`src/rtl/srv1_pkg.sv`:
```
// srv1_pkg: shared types and constants for the data-memory bridge
package srv1_pkg;

    typedef enum logic [1:0] {
        IDLE,
        REQ,
        DONE
    } dmem_state_t;

    localparam logic [31:0] DMEM_ERR_DATA = 32'hDEAD_BEEF;

    function automatic int unsigned wd_width(input int unsigned n);
        int unsigned w;
        w = $clog2(n + 1);
        return w < 8 ? 8 : (w > 16 ? 16 : w);
    endfunction

endpackage

```
`src/rtl/dmem_watchdog.sv`:
```
// dmem_watchdog: counts bus wait cycles and flags when the limit is hit
module dmem_watchdog
    import srv1_pkg::*;
#(
    parameter int unsigned TIMEOUT_CYCLES = 255
) (
    input  logic clk,
    input  logic async_rst_n,
    input  logic start,
    input  logic active,
    output logic expired
);
    localparam int unsigned W = wd_width(TIMEOUT_CYCLES);

    logic [W-1:0] cnt;

    // cnt holds the number of wait cycles already completed, so the limit is reached in the last allowed cycle
    assign expired = active && cnt == W'(TIMEOUT_CYCLES - 1);

    // cleared when a request is launched, advanced once per waiting cycle
    always_ff @(posedge clk or negedge async_rst_n) begin
        if (!async_rst_n) cnt <= '0;
        else if (start) cnt <= '0;
        else if (active) cnt <= cnt + 1'b1;
    end

endmodule

```
`src/rtl/dmem_bridge.sv`:
```
// dmem_bridge: single-cycle core data port to req/ack bus bridge; watchdog under DMEM_BRIDGE_TIMEOUT_EN
module dmem_bridge
    import srv1_pkg::*;
#(
    parameter int unsigned TIMEOUT_CYCLES = 255
) (
    input  logic        clk,
    input  logic        async_rst_n,
    input  logic        clk_en_in,
    output logic        core_clk_en,
    input  logic        core_bus_lock,
    input  logic        core_memory_mode,
    input  logic [29:0] core_address,
    input  logic [3:0]  core_mask,
    input  logic [31:0] core_data_out,
    output logic [31:0] core_data_in,
    output logic        ext_req,
    output logic        ext_we,
    output logic [29:0] ext_addr,
    output logic [3:0]  ext_be,
    output logic [31:0] ext_wdata,
    input  logic [31:0] ext_rdata,
    input  logic        ext_ack,
    output logic        bus_error
);
    dmem_state_t state;
    logic [31:0] rdata_q;
    logic        start;
    logic        expired;

    if (TIMEOUT_CYCLES < 1 || TIMEOUT_CYCLES > 65535) begin : g_bad_timeout
        $error("dmem_bridge: TIMEOUT_CYCLES must be within 1..65535");
    end

    assign start        = state == IDLE && clk_en_in && core_bus_lock;
    assign core_clk_en  = clk_en_in && state != REQ && !(state == IDLE && core_bus_lock);
    assign core_data_in = rdata_q;

`ifdef DMEM_BRIDGE_TIMEOUT_EN
    logic err_q;

    dmem_watchdog #(.TIMEOUT_CYCLES(TIMEOUT_CYCLES)) u_watchdog (
        .clk        (clk),
        .async_rst_n(async_rst_n),
        .start      (start),
        .active     (state == REQ),
        .expired    (expired)
    );

    // sticky timeout flag; an ack arriving on the timeout cycle still completes normally
    always_ff @(posedge clk or negedge async_rst_n) begin
        if (!async_rst_n) err_q <= 1'b0;
        else if (state == REQ && expired && !ext_ack) err_q <= 1'b1;
    end

    assign bus_error = err_q;
`else
    assign expired   = 1'b0;
    assign bus_error = 1'b0;
`endif

    // request sequencing, captured bus fields and held read data
    always_ff @(posedge clk or negedge async_rst_n) begin
        if (!async_rst_n) begin
            state     <= IDLE;
            ext_req   <= 1'b0;
            ext_we    <= 1'b0;
            ext_addr  <= '0;
            ext_be    <= '0;
            ext_wdata <= '0;
            rdata_q   <= '0;
        end else begin
            case (state)
                IDLE: if (start) begin
                    ext_req   <= 1'b1;
                    ext_we    <= core_memory_mode;
                    ext_addr  <= core_address;
                    ext_be    <= core_mask;
                    ext_wdata <= core_data_out;
                    state     <= REQ;
                end
                REQ: if (ext_ack || expired) begin
                    ext_req <= 1'b0;
                    state   <= DONE;
                    if (ext_ack) begin
                        if (!ext_we) rdata_q <= ext_rdata;
                    end else begin
                        rdata_q <= DMEM_ERR_DATA;
                    end
                end
                DONE: if (clk_en_in) state <= IDLE;
                default: state <= IDLE;
            endcase
        end
    end

endmodule

```
`config.mk`:
```
export PLATFORM = asap7
export DESIGN_NAME = dmem_bridge
export DESIGN_NICKNAME = d
export VERILOG_FILES = /design/src/rtl/srv1_pkg.sv /design/src/rtl/dmem_watchdog.sv /design/src/rtl/dmem_bridge.sv
export SDC_FILE = /design/constraint.sdc
export NUM_CORES = 1
export LEC_CHECK = 0
export BUFFER_PORTS_ARGS = -buffer_cell BUFx2_ASAP7_75t_R
export CORE_ASPECT_RATIO = 0.75
export CORE_MARGIN = 0.75
export CORE_UTILIZATION = 38
export CORNER = TC
export DETAILED_ROUTE_END_ITERATION = 10
export PLACE_DENSITY = 0.65
export SYNTH_ARGS = -nofsm -noshare
export SYNTH_HDL_FRONTEND = slang
export SYNTH_HIERARCHICAL = 1
export SYNTH_MINIMUM_KEEP_SIZE = 0
export SYNTH_SLANG_ARGS = --single-unit
```
`constraint.sdc`:
```
# times in ps, capacitances in fF
create_clock -name clk -period 260 [get_ports clk]
set_input_delay 0 -clock clk [delete_from_list [all_inputs] [get_ports clk]]
set_output_delay 0 -clock clk [all_outputs]
set_load 5 [all_outputs]
```
==> flow_summary.rst, run 1 <==
.. list-table::
   :header-rows: 1

   * - Metric
     - Value
   * - M2 global-route usage
     - about a fifth
   * - Worst Setup Path Type
     - reg -> reg
   * - Worst-Skew Late Latency
     - around 66 ps
   * - Area of placed instances
     - between 80 and 90 µm²
   * - Endpoint type of the worst setup path
     - register
   * - Sequential element share of the synthesized area
     - a little under three fifths
   * - Synthesis warning total
     - 32
   * - Static power due to leakage
     - between 0.08 and 0.09 µW
   * - GR Layer Usage M3
     - between 10% and 20%
   * - Growth of design area from synthesis to finish
     - 68.5%
   * - Multi-input gate area in the final layout
     - 20.9 µm²
   * - Clock root buffer
     - BUFx4_ASAP7_75t_R
   * - Final Routed Wirelength
     - between 1.5 and 2 mm
   * - Wire length of the first global-routing pass
     - about 2.6 mm
   * - RSZ-0062 raised after global routing
     - false
   * - Status
     - completed
   * - Initial drt markers
     - around 130
   * - Type of the tightest min-delay check
     - in -> reg
   * - Busiest layer in global routing
     - M2
   * - Number of nets with antenna violations after detailed routing
     - 0
   * - Reg area
     - between 30 and 40 µm²
   * - Core box area
     - 175 µm²
   * - Fraction of post-synthesis cell area in the top cell type by area
     - a little under three fifths
   * - Post-layout total power
     - between 2000 and 3000 µW
   * - Worst Path Max Fanout
     - 40
   * - Leading cell types by total area after synthesis
     - DFFASRHQNx1_ASAP7_75t_R, AO21x2_ASAP7_75t_R, NOR2x1_ASAP7_75t_R, INVx1_ASAP7_75t_R, AND4x1_ASAP7_75t_R
   * - H-tree lvl count
     - 3
   * - Layout Nets
     - between 1,000 and 1,500
   * - Number of endpoints failing setup at the final stage
     - 0
   * - DR WL/cell
     - 1.58 µm
   * - Pre-antenna DRT Iters
     - 3
   * - # diodes
     - 0
   * - Die Outline Area
     - 222 µm²
   * - Largest net degree at the start of global routing
     - 95
   * - WP data arrival
     - between 300 and 400 ps
   * - Ratio of cells with drive above 1 in the final layout
     - approximately 62%
   * - Distinct cell type count of the synthesized netlist
     - 20
   * - Final core utilization
     - between 60 and 70%
   * - Transition time at the pin with the least slew margin
     - approximately 150 ps
   * - Post-layout min period
     - 254 ps
   * - Post-synthesis average cell area
     - roughly 0.15 µm²
   * - Fillcell total
     - 849
   * - Clk_skew
     - 4.36 ps
   * - Post-Syn Instances
     - 447
   * - Initial core utilization
     - 38.9%
   * - Flip-flop and latch count after synthesis
     - a little over 100
   * - Required time worst endpoint
     - approximately 320 ps
   * - Total non-filler cell area in the finished layout
     - approximately 110 µm²
   * - Max-cap violation count
     - 0
   * - Worst ir drop on vdd
     - 11,900 µV
   * - Power density over the cells
     - approximately 25,000 nW/µm²
   * - Main synth FF type
     - DFFASRHQNx1_ASAP7_75t_R
   * - Port buffer count
     - ~200
   * - Number of vias per cell after detailed routing
     - 5.56
   * - Global routing usage summed across all routing layers
     - under 10%
   * - Clock buffers created by TritonCTS
     - 9
   * - Total negative slack for setup checks
     - 0 ps
   * - Number of global-route vias before repair
     - roughly 5,700
   * - TritonCTS clock tree
     - built
   * - Combined area of all synthesized cells
     - between 60 and 70 µm²
   * - R2R Setup Slk
     - between 5 and 6 ps
   * - I/O pin count
     - around 210
   * - Worst-path clk slew
     - approximately 28 ps
   * - Buffers from clock root to sink, at most
     - 2
   * - Die width
     - about 17 µm
   * - Final weighted congestion of routability-driven global placement
     - ~0.55
   * - Aggregate global routing overflow
     - 0
   * - Total number of clock tree sinks
     - 102
   * - Vert. Die Dim
     - around 13 µm
   * - M4 capacity usage during global routing
     - 4.00%
   * - Total count of hold-check failures in the final report
     - 0
   * - Via count
     - ~6,500
   * - Rel. slew slack
     - a little over half
   * - Most area-hungry cell type in the Yosys netlist
     - DFFASRHQNx1_ASAP7_75t_R
   * - Final Cycle Share
     - about 100%
   * - Site Rows
     - 42
   * - Worst setup SP type
     - register
   * - DP Wirelength
     - 1.07 mm
   * - Slew Viols, Final
     - 0
   * - Final hold slack
     - ~4.7 ps
   * - Asr flop ratio synth
     - between 90% and 100%
   * - Achievable frequency
     - about 3.9 GHz
   * - Post-route DRC violation count
     - 0
   * - Most frequent cells after synthesis
     - DFFASRHQNx1_ASAP7_75t_R, INVx1_ASAP7_75t_R, AO21x2_ASAP7_75t_R
-- critical path: stages, from the launching register on --
cell and delay (ps):
DFFASRHQNx1_ASAP7_75t_R 68, AND4x2_ASAP7_75t_R 54, BUFx6f_ASAP7_75t_R 37, NOR2x1_ASAP7_75t_R 21, AO21x2_ASAP7_75t_R 28, BUFx2_ASAP7_75t_R 19
-- final cells by class --
type                    count  share of cell area [%]
multi-input cells         211                    18.2
well taps                  84                    2.13
repair buffers            560                    36.6
tie cells                 103                    3.92
flip-flops and latches    102                    33.7
clock inverters             2                   0.152
inverters                 103                    3.98
clock buffers              13                    1.35
-- worst paths after layout --
check / start / end / cells past startpoint
min reg2reg: core_data_in[0] / core_data_in[0] / 2
min in group asynchronous: async_rst_n / core_data_in[9] / 6
max reg2reg: state[0] / ext_wdata[7] / 5
max: state[0] / ext_wdata[7] / 5
min: core_mask[2] / ext_be[2] / 5
max in group asynchronous: async_rst_n / ext_addr[1] / 6
-- per-stage QoR --
| stage | worst slack [ps] | instances |
|---|---|---|
| floorplan | 36.5 | 548 |
| global placement | 35.4 | 814 |
| detailed placement | 21.3 | 814 |
| CTS | 0.244 | 996 |
| global route | 0.691 | 1178 |
| finish | 5.91 | 1178 |
-- repair_timing --
action                                  in CTS  in global routing
setup buffers                                0                  3
hold endpoints to repair                   155                 80
endpoints found under the setup margin       0                 44
hold buffers                               167                177
gates resized for setup                      0                 12
-- metal layers --
| layer | routed length, µm | up-vias |
|---|---|---|
| M4 | 224 | 115 |
| M6 | 0 | 0 |
| M5 | 83 | 0 |
| M2 | 615 | 3396 |
| M7 | 0 | - |
| M1 | - | 2566 |
| M3 | 938 | 471 |
-- kinds of logic (layout without fill, tap and decap cells) --
logic type             Yosys count  after routing  synth area share [%]
buffers and inverters          132            678                  13.2
AO/OA/AOI/OAI                  104            104                  15.4
other                            2            103                 0.128
flip-flops                     102            102                  56.8
AND/OR/NAND/NOR                107            107                  14.5
-- placed cells by master, fill, tap and decap left out --
| cell type | synthesis | routed |
|---|---|---|
| OR3x1_ASAP7_75t_R | 1 | 1 |
| BUFx6f_ASAP7_75t_R | 11 | 2 |
| OA21x2_ASAP7_75t_R | 1 | 1 |
| INVx5_ASAP7_75t_R | 0 | 1 |
| AND4x2_ASAP7_75t_R | 1 | 1 |
| AO21x1_ASAP7_75t_R | 10 | 10 |
| BUFx3_ASAP7_75t_R | 0 | 7 |
| TIELOx1_ASAP7_75t_R | 1 | 1 |
| AND4x1_ASAP7_75t_R | 32 | 32 |
| OR4x2_ASAP7_75t_R | 1 | 1 |
| BUFx24_ASAP7_75t_R | 0 | 1 |
| NOR2x2_ASAP7_75t_R | 0 | 9 |
| NOR2x1_ASAP7_75t_R | 68 | 59 |
| AND2x2_ASAP7_75t_R | 3 | 3 |
| INVx4_ASAP7_75t_R | 1 | 1 |
| BUFx10_ASAP7_75t_R | 0 | 3 |
| BUFx4_ASAP7_75t_R | 0 | 10 |
| AO21x2_ASAP7_75t_R | 90 | 90 |
| INVx3_ASAP7_75t_R | 0 | 1 |
| NAND2x1_ASAP7_75t_R | 1 | 1 |
| INVx1_ASAP7_75t_R | 102 | 101 |
| OA211x2_ASAP7_75t_R | 1 | 1 |
| BUFx8_ASAP7_75t_R | 0 | 2 |
| DFFASRHQNx1_ASAP7_75t_R | 102 | 102 |
| OAI21x1_ASAP7_75t_R | 2 | 2 |
| INVx2_ASAP7_75t_R | 0 | 1 |
| BUFx16f_ASAP7_75t_R | 0 | 1 |
| BUFx2_ASAP7_75t_R | 10 | 547 |
| TIEHIx1_ASAP7_75t_R | 1 | 102 |
-- power by group --
part           leakage (µW)  internal [µW]  switching [µW]
registers            0.0173            766             148
logic                0.0641            773             884
clock network       0.00213            112             147
-- sequential cells by signal (all words and copies together), names as in the netlist --
| name | cells |
|---|---|
| core_data_in | 32 |
| ext_wdata | 32 |
| ext_addr | 30 |
| ext_be | 4 |
| state | 2 |
| ext_req | 1 |
| ext_we | 1 |
Note: power is estimated with default switching activity, not from simulation.
==> run 2, diff against run 1 <==
CORE_UTILIZATION = 51   (was 38)
GPL_TIMING_DRIVEN = 1   (was default)
PLACE_DENSITY = 0.83   (was 0.65)
==> run 2 against run 1 <==
Net effect: the run now ends with setup timing unresolved; maximum frequency down 5.0%; setup slack lost 13 ps; critical endpoint is now ext_wdata[9]; combinational power hardly changed; clock power fell by 2%; sequential share of layout area rose by 0.73 points.
==> flow_summary.rst, run 2 (synthesis gave the netlist of run 1 again) <==
.. list-table::
   :header-rows: 1

   * - Metric
     - Value
   * - Status
     - finished, violations left
   * - Violations in the final reports
     - setup timing
   * - Initial core utilization
     - ~53%
   * - Busiest layer in global routing
     - M3
   * - WP data arrival
     - between 300 and 400 ps
   * - Total count of hold-check failures in the final report
     - 0
   * - Die width
     - between 10 and 15 µm
   * - Worst Path Max Fanout
     - between 40 and 50
   * - Total number of clock tree sinks
     - between 100 and 150
   * - RSZ-0062 raised after global routing
     - true
   * - GR Layer Usage M3
     - a little over a quarter
   * - Ratio of cells with drive above 1 in the final layout
     - about 60%
   * - Worst setup SP type
     - register
   * - M2 global-route usage
     - around a quarter
   * - Clock root buffer
     - BUFx4_ASAP7_75t_R
   * - Transition time at the pin with the least slew margin
     - between 100 and 150 ps
   * - Final Routed Wirelength
     - approximately 2.2 mm
   * - Number of global-route vias before repair
     - approximately 5,900
   * - Global routing usage summed across all routing layers
     - about an eighth
   * - Via count
     - about 7,000
   * - Max-cap violation count
     - 0
   * - Series of cell instances along the critical path
     - BUFx3, AND4x2, BUFx16f, NOR2x1, AO21x2, BUFx2
   * - Critical path buffer and inverter count
     - 3
   * - Clock buffers created by TritonCTS
     - 9
   * - Final weighted congestion of routability-driven global placement
     - 0.573
   * - Most common library cell in the layout ignoring fill and taps
     - BUFx2_ASAP7_75t_R
   * - DR WL/cell
     - roughly 1.9 µm
   * - Critical path startpoint
     - state[0]
   * - DP Wirelength
     - about 1.1 mm
   * - Required time worst endpoint
     - roughly 320 ps
   * - Post-route DRC violation count
     - 0
   * - Highest-delay cell along the critical path
     - DFFASRHQNx1_ASAP7_75t_R
   * - Hold path startpoint
     - core_data_out[4]
   * - Layout Nets
     - between 1,000 and 1,500
   * - Fillcell total
     - around 440
   * - Commonest non-fill, non-tap cells in the layout
     - BUFx2_ASAP7_75t_R, INVx1_ASAP7_75t_R, DFFASRHQNx1_ASAP7_75t_R, TIEHIx1_ASAP7_75t_R, AO21x2_ASAP7_75t_R
   * - I/O pin count
     - 206
   * - Post-layout min period
     - 267 ps
   * - Post-route non-filler standard cell count
     - between 1,000 and 1,500
   * - Largest net degree at the start of global routing
     - 87
   * - Worst Setup Path Type
     - reg -> reg
   * - Final core utilization
     - 86.7%
   * - Static power due to leakage
     - between 0.08 and 0.09 µW
   * - # diodes
     - 0
   * - Final setup slack of the worst path
     - -7.35 ps
   * - H-tree lvl count
     - 3
   * - Initial drt markers
     - about 210
   * - Type of the tightest min-delay check
     - in -> reg
   * - Site Rows
     - 36
   * - Die Outline Area
     - ~170 µm²
   * - Clk_skew
     - around 4.3 ps
   * - Core box area
     - 130 µm²
   * - Aggregate global routing overflow
     - 0
   * - Power density over the cells
     - 25,000 nW/µm²
   * - Rel. slew slack
     - 57.9%
   * - Port buffer count
     - around 200
   * - Final hold slack
     - roughly 3.3 ps
   * - Number of endpoints failing setup at the final stage
     - 19
   * - Cell class contributing the biggest share of worst-path delay
     - buffers and inverters
   * - Post-layout total power
     - roughly 2800 µW
   * - Buffers from clock root to sink, at most
     - 2
   * - Placed Cells incl. Taps
     - ~800
   * - Endpoint type of the worst setup path
     - register
   * - Slew Viols, Final
     - 0
   * - Achievable frequency
     - ~3.7 GHz
   * - Wire length of the first global-routing pass
     - around 2.8 mm
   * - M4 capacity usage during global routing
     - 4.82%
   * - Growth of design area from synthesis to finish
     - 64.9%
   * - Number of vias per cell after detailed routing
     - around 6.0
   * - Worst-path clk slew
     - approximately 31 ps
   * - Startpoint of the worst register-to-register path
     - state[0]
   * - TritonCTS clock tree
     - built
   * - Worst-Skew Late Latency
     - ~65 ps
   * - Final Cycle Share
     - 103%
   * - Worst ir drop on vdd
     - 7390 µV
   * - Pre-antenna DRT Iters
     - 4
   * - Number of nets with antenna violations after detailed routing
     - 0
   * - Vert. Die Dim
     - ~12 µm
   * - Delay of the slowest cell on the worst path
     - approximately 64 ps
==> run 2: cell types whose count changed in the layout (fill, tap and decap cells not counted), sizes merged <==
cell	before	now
BUF	573	544
INV	105	108
==> run 2: repair_timing <==
item / in CTS / in global routing
pin swaps: 0 / 1
setup buffers: 1 / 5
resized for setup: 3 / 9
hold endpoints to repair: 200 / 63
hold buffers: 165 / 149
setup endpoints to repair: 1 / 57
gates cloned: 0 / 3
==> run 2: power breakdown <==
part	leakage (µW)	total [µW]	switching, µW	internal, µW
logic	0.0627	1640	898	741
clock network	0.00203	254	154	99.8
registers	0.0173	919	153	766
==> run 2: final cells by class <==
cell class / count / area (µm²) / share of cell area [%]
timing repair buffer: 533 / 40.3 / 35.9
multi-input combinational: 211 / 20.6 / 18.3
tap: 72 / 2.10 / 1.87
tie: 103 / 4.51 / 4.01
inverter: 103 / 4.55 / 4.05
sequential: 102 / 38.7 / 34.4
clock buffer: 11 / 1.30 / 1.15
clock inverter: 5 / 0.379 / 0.337
==> run 2: per-stage QoR <==
stage	TNS [ps]	area (µm²)	setup WS, ps
floorplan	0	72.6	36.5
global placement	0	86.2	22.0
detailed placement	0	86.2	18.6
CTS	0	100	4.30
global route	-23.8	112	-5.64
finish	-53.3	112	-7.35
==> run 2: routing by layer <==
metal | vias up | routed length (µm)
M1 | 2513 | -
M2 | 3516 | 624
M3 | 685 | 1150
M4 | 121 | 283
M5 | 0 | 92
M6 | 0 | 0
M7 | - | 0
==> run 2: worst reg2reg max path, stage delays in order (launching register included) <==
cell,delay (ps)
DFFASRHQNx1_ASAP7_75t_R,64
BUFx3_ASAP7_75t_R,23
AND4x2_ASAP7_75t_R,50
BUFx16f_ASAP7_75t_R,31
NOR2x1_ASAP7_75t_R,48
AO21x2_ASAP7_75t_R,29
BUFx2_ASAP7_75t_R,21
==> run 2: path summary, 6_finish.rpt <==
check	endpoint	slack, ps	depth (start not counted)
worst max-delay path	ext_wdata[9]	-7	6
worst min-delay path	ext_wdata[4]	3	5
worst max register to register	ext_wdata[9]	-7	6
worst min register to register	core_data_in[31]	71	2
max in group asynchronous	core_data_in[30]	189	6
min in group asynchronous	ext_wdata[9]	9	6
==> run 3, diff against run 2 <==
PLACE_DENSITY = 0.93   (was 0.83)
SETUP_SLACK_MARGIN = 15.0   (was default)
==> run 3 against run 2 <==
Net effect: routed wire length up 9.8%; largest power group unchanged; combinational power about the same; power up 1.8%; first-iteration DRC count up 21%; largest cell class unchanged; setup slack better by 13 ps; count of clock-buffer cells in the layout up 1; critical path type unchanged; die area unchanged; flip-flop and latch count unchanged; the flow finishes with violations (hold timing); cell area up 0.30%.
==> flow_summary.rst, run 3 (synthesis gave the netlist of run 1 again) <==
.. list-table::
   :header-rows: 1

   * - Metric
     - Value
   * - Violations in the final reports
     - hold timing
   * - Number of nets with antenna violations after detailed routing
     - 0
   * - Layout Nets
     - about 1,200
   * - Site Rows
     - 36
   * - Final Routed Wirelength
     - between 2 and 2.5 mm
   * - Highest-delay cell along the critical path
     - OR4x2_ASAP7_75t_R
   * - WP data arrival
     - 316 ps
   * - Sequential share of power
     - 32.9%
   * - # diodes
     - 0
   * - Growth of design area from synthesis to finish
     - 65.4%
   * - Most common library cell in the layout ignoring fill and taps
     - BUFx2_ASAP7_75t_R
   * - RSZ-0062 raised after global routing
     - true
   * - Global routing usage summed across all routing layers
     - around an eighth
   * - Status
     - finished, violations left
   * - Combinational group share of total power
     - 57.9%
   * - Power density over the cells
     - 25,400 nW/µm²
   * - Worst-path clk slew
     - approximately 30 ps
   * - Wire length of the first global-routing pass
     - around 2.8 mm
   * - Transition time at the pin with the least slew margin
     - between 200 and 250 ps
   * - Worst Setup Path Type
     - reg -> reg
   * - Initial drt markers
     - between 200 and 250
   * - Worst-Skew Late Latency
     - between 60 and 70 ps
   * - Wire length on M2
     - between 600 and 700 µm
   * - Number of endpoints failing setup at the final stage
     - 0
   * - Series of cell instances along the critical path
     - BUFx3, INVx1, OR4x2, AO21x2
   * - Largest net degree at the start of global routing
     - about 100
   * - Number of vias per cell after detailed routing
     - 6.32
   * - H-tree lvl count
     - 3
   * - R2R Setup Slk
     - roughly 5.8 ps
   * - DP Wirelength
     - around 1.1 mm
   * - Worst ir drop on vdd
     - approximately 7500 µV
   * - Endpoint type of the worst setup path
     - register
   * - Delay of the slowest cell on the worst path
     - 85 ps
   * - Commonest non-fill, non-tap cells in the layout
     - BUFx2_ASAP7_75t_R, DFFASRHQNx1_ASAP7_75t_R, TIEHIx1_ASAP7_75t_R, INVx1_ASAP7_75t_R, AO21x2_ASAP7_75t_R
   * - Core box area
     - ~130 µm²
   * - Port buffer count
     - approximately 200
   * - Clock root buffer
     - BUFx4_ASAP7_75t_R
   * - Buffers from clock root to sink, at most
     - 2
   * - Slew Viols, Final
     - 0
   * - Static power due to leakage
     - about 0.08 µW
   * - Final weighted congestion of routability-driven global placement
     - between 0.5 and 0.6
   * - Startpoint of the worst register-to-register path
     - state[1]
   * - Initial core utilization
     - between 50 and 60%
   * - Pre-antenna DRT Iters
     - 4
   * - Required time worst endpoint
     - ~320 ps
   * - Ratio of cells with drive above 1 in the final layout
     - a little over 60%
   * - Net switching share of the total power
     - between 40% and 50%
   * - Switch Pwr
     - 1250 µW
   * - Number of global-route vias before repair
     - 5,925
   * - Worst reg2reg path endpoint
     - core_data_in[10]
   * - Die width
     - roughly 15 µm
   * - Post-route DRC violation count
     - 0
   * - Int Pwr
     - about 1600 µW
   * - Post-layout min period
     - 254 ps
   * - Via count
     - a little over 7,000
   * - Final hold slack
     - -5.30 ps
   * - DR WL/cell
     - roughly 2.1 µm
   * - Clk network pwr share
     - approximately 9.2%
   * - Length of routed M4 wiring
     - between 300 and 400 µm
   * - Final Cycle Share
     - between 90 and 100%
   * - Total negative slack for setup checks
     - 0 ps
   * - Die Outline Area
     - about 170 µm²
   * - Total number of clock tree sinks
     - slightly above 100
   * - Worst setup SP type
     - register
   * - Highest signal layer in the routed design
     - M7
   * - Rel. slew slack
     - a little under a quarter
   * - Worst Path Max Fanout
     - 32
   * - Achievable frequency
     - 3.93 GHz
   * - Total count of hold-check failures in the final report
     - 2
   * - Vert. Die Dim
     - 11.5 µm
   * - TritonCTS clock tree
     - built
   * - Clk_skew
     - 4.34 ps
   * - Amount of wire on M3 after detailed routing
     - between 1 and 1.5 mm
   * - Type of the tightest min-delay check
     - in -> async
   * - Max-cap violation count
     - 0
   * - Number of cells traversed by the worst register-to-register path
     - 4
   * - Clock buffers created by TritonCTS
     - 9
   * - Aggregate global routing overflow
     - 0
   * - I/O pin count
     - about 210
## run 3: cell types whose count changed in the layout (fill, tap and decap cells not counted), sizes merged
| cell | previous run | this run |
|---|---|---|
| BUF | 544 | 540 |
| INV | 108 | 107 |
## run 3: worst max-delay path, delay by kind of cell, from the launching register on
kind / cells / cell delay [ps]
AOI/OAI and AO/OA: 1 / 45
buffers and inverters: 2 / 37
DFF: 1 / 71
and+or+nand+nor: 1 / 85
## run 3: worst max-delay path by stage
stage,start,to,slack [ps],cells past startpoint
after floorplan,state[1],ext_addr[0],37,5
after detailed placement,state[1],core_data_in[10],33,3
final,state[1],core_data_in[10],6,4
after global placement,state[1],ext_wdata[2],39,4
after CTS,state[1],ext_be[1],21,5
after global routing,state[1],ext_addr[20],3,5
## run 3: repair_timing
action                                  in CTS  in global routing
hold buffers                               166                146
pin swaps                                    0                  6
gates resized for setup                      6                 25
setup buffers                                2                  2
hold endpoints to repair                   204                163
endpoints found under the setup margin       1                 46
cloned                                       1                  1
## run 3: per-layer routing
metal / global-route usage, % / vias up
M1: - / 2503
M2: 25.3 / 3685
M3: 27.4 / 824
M4: 4.79 / 162
M5: 4.39 / 2
M6: 0 / 2
M7: 0 / -
## run 3: power groups by stage
stage	registers, µW	clock network [µW]	logic, µW
after floorplan	901	0	1070
after global placement	917	0	1330
after detailed placement	920	0	1350
after CTS	909	262	1510
after global routing	948	272	1700
final	942	262	1660
## run 3: stage by stage
step	total power, µW	instances	util [%]	area, µm²	setup WS, ps
3_3_place_gp	2250	801	66.4	86.1	39.3
4_1_cts	2680	986	77.4	100	20.9
2_1_floorplan	1970	548	-	72.6	36.5
5_1_grt	2920	1135	86.9	113	2.72
3_5_place_dp	2270	801	66.4	86.1	33.4
6_report	2860	1135	86.9	113	5.80
## run 3: area by class of cell
type,count,area (µm²)
Clock inverter,4,0.350
Sequential cell,102,38.7
Multi-Input combinational cell,211,21.4
Tap cell,72,2.10
Clock buffer,12,1.37
Timing Repair Buffer,528,39.8
Inverter,103,4.58
Tie cell,103,4.51
Fill cell,417,16.9
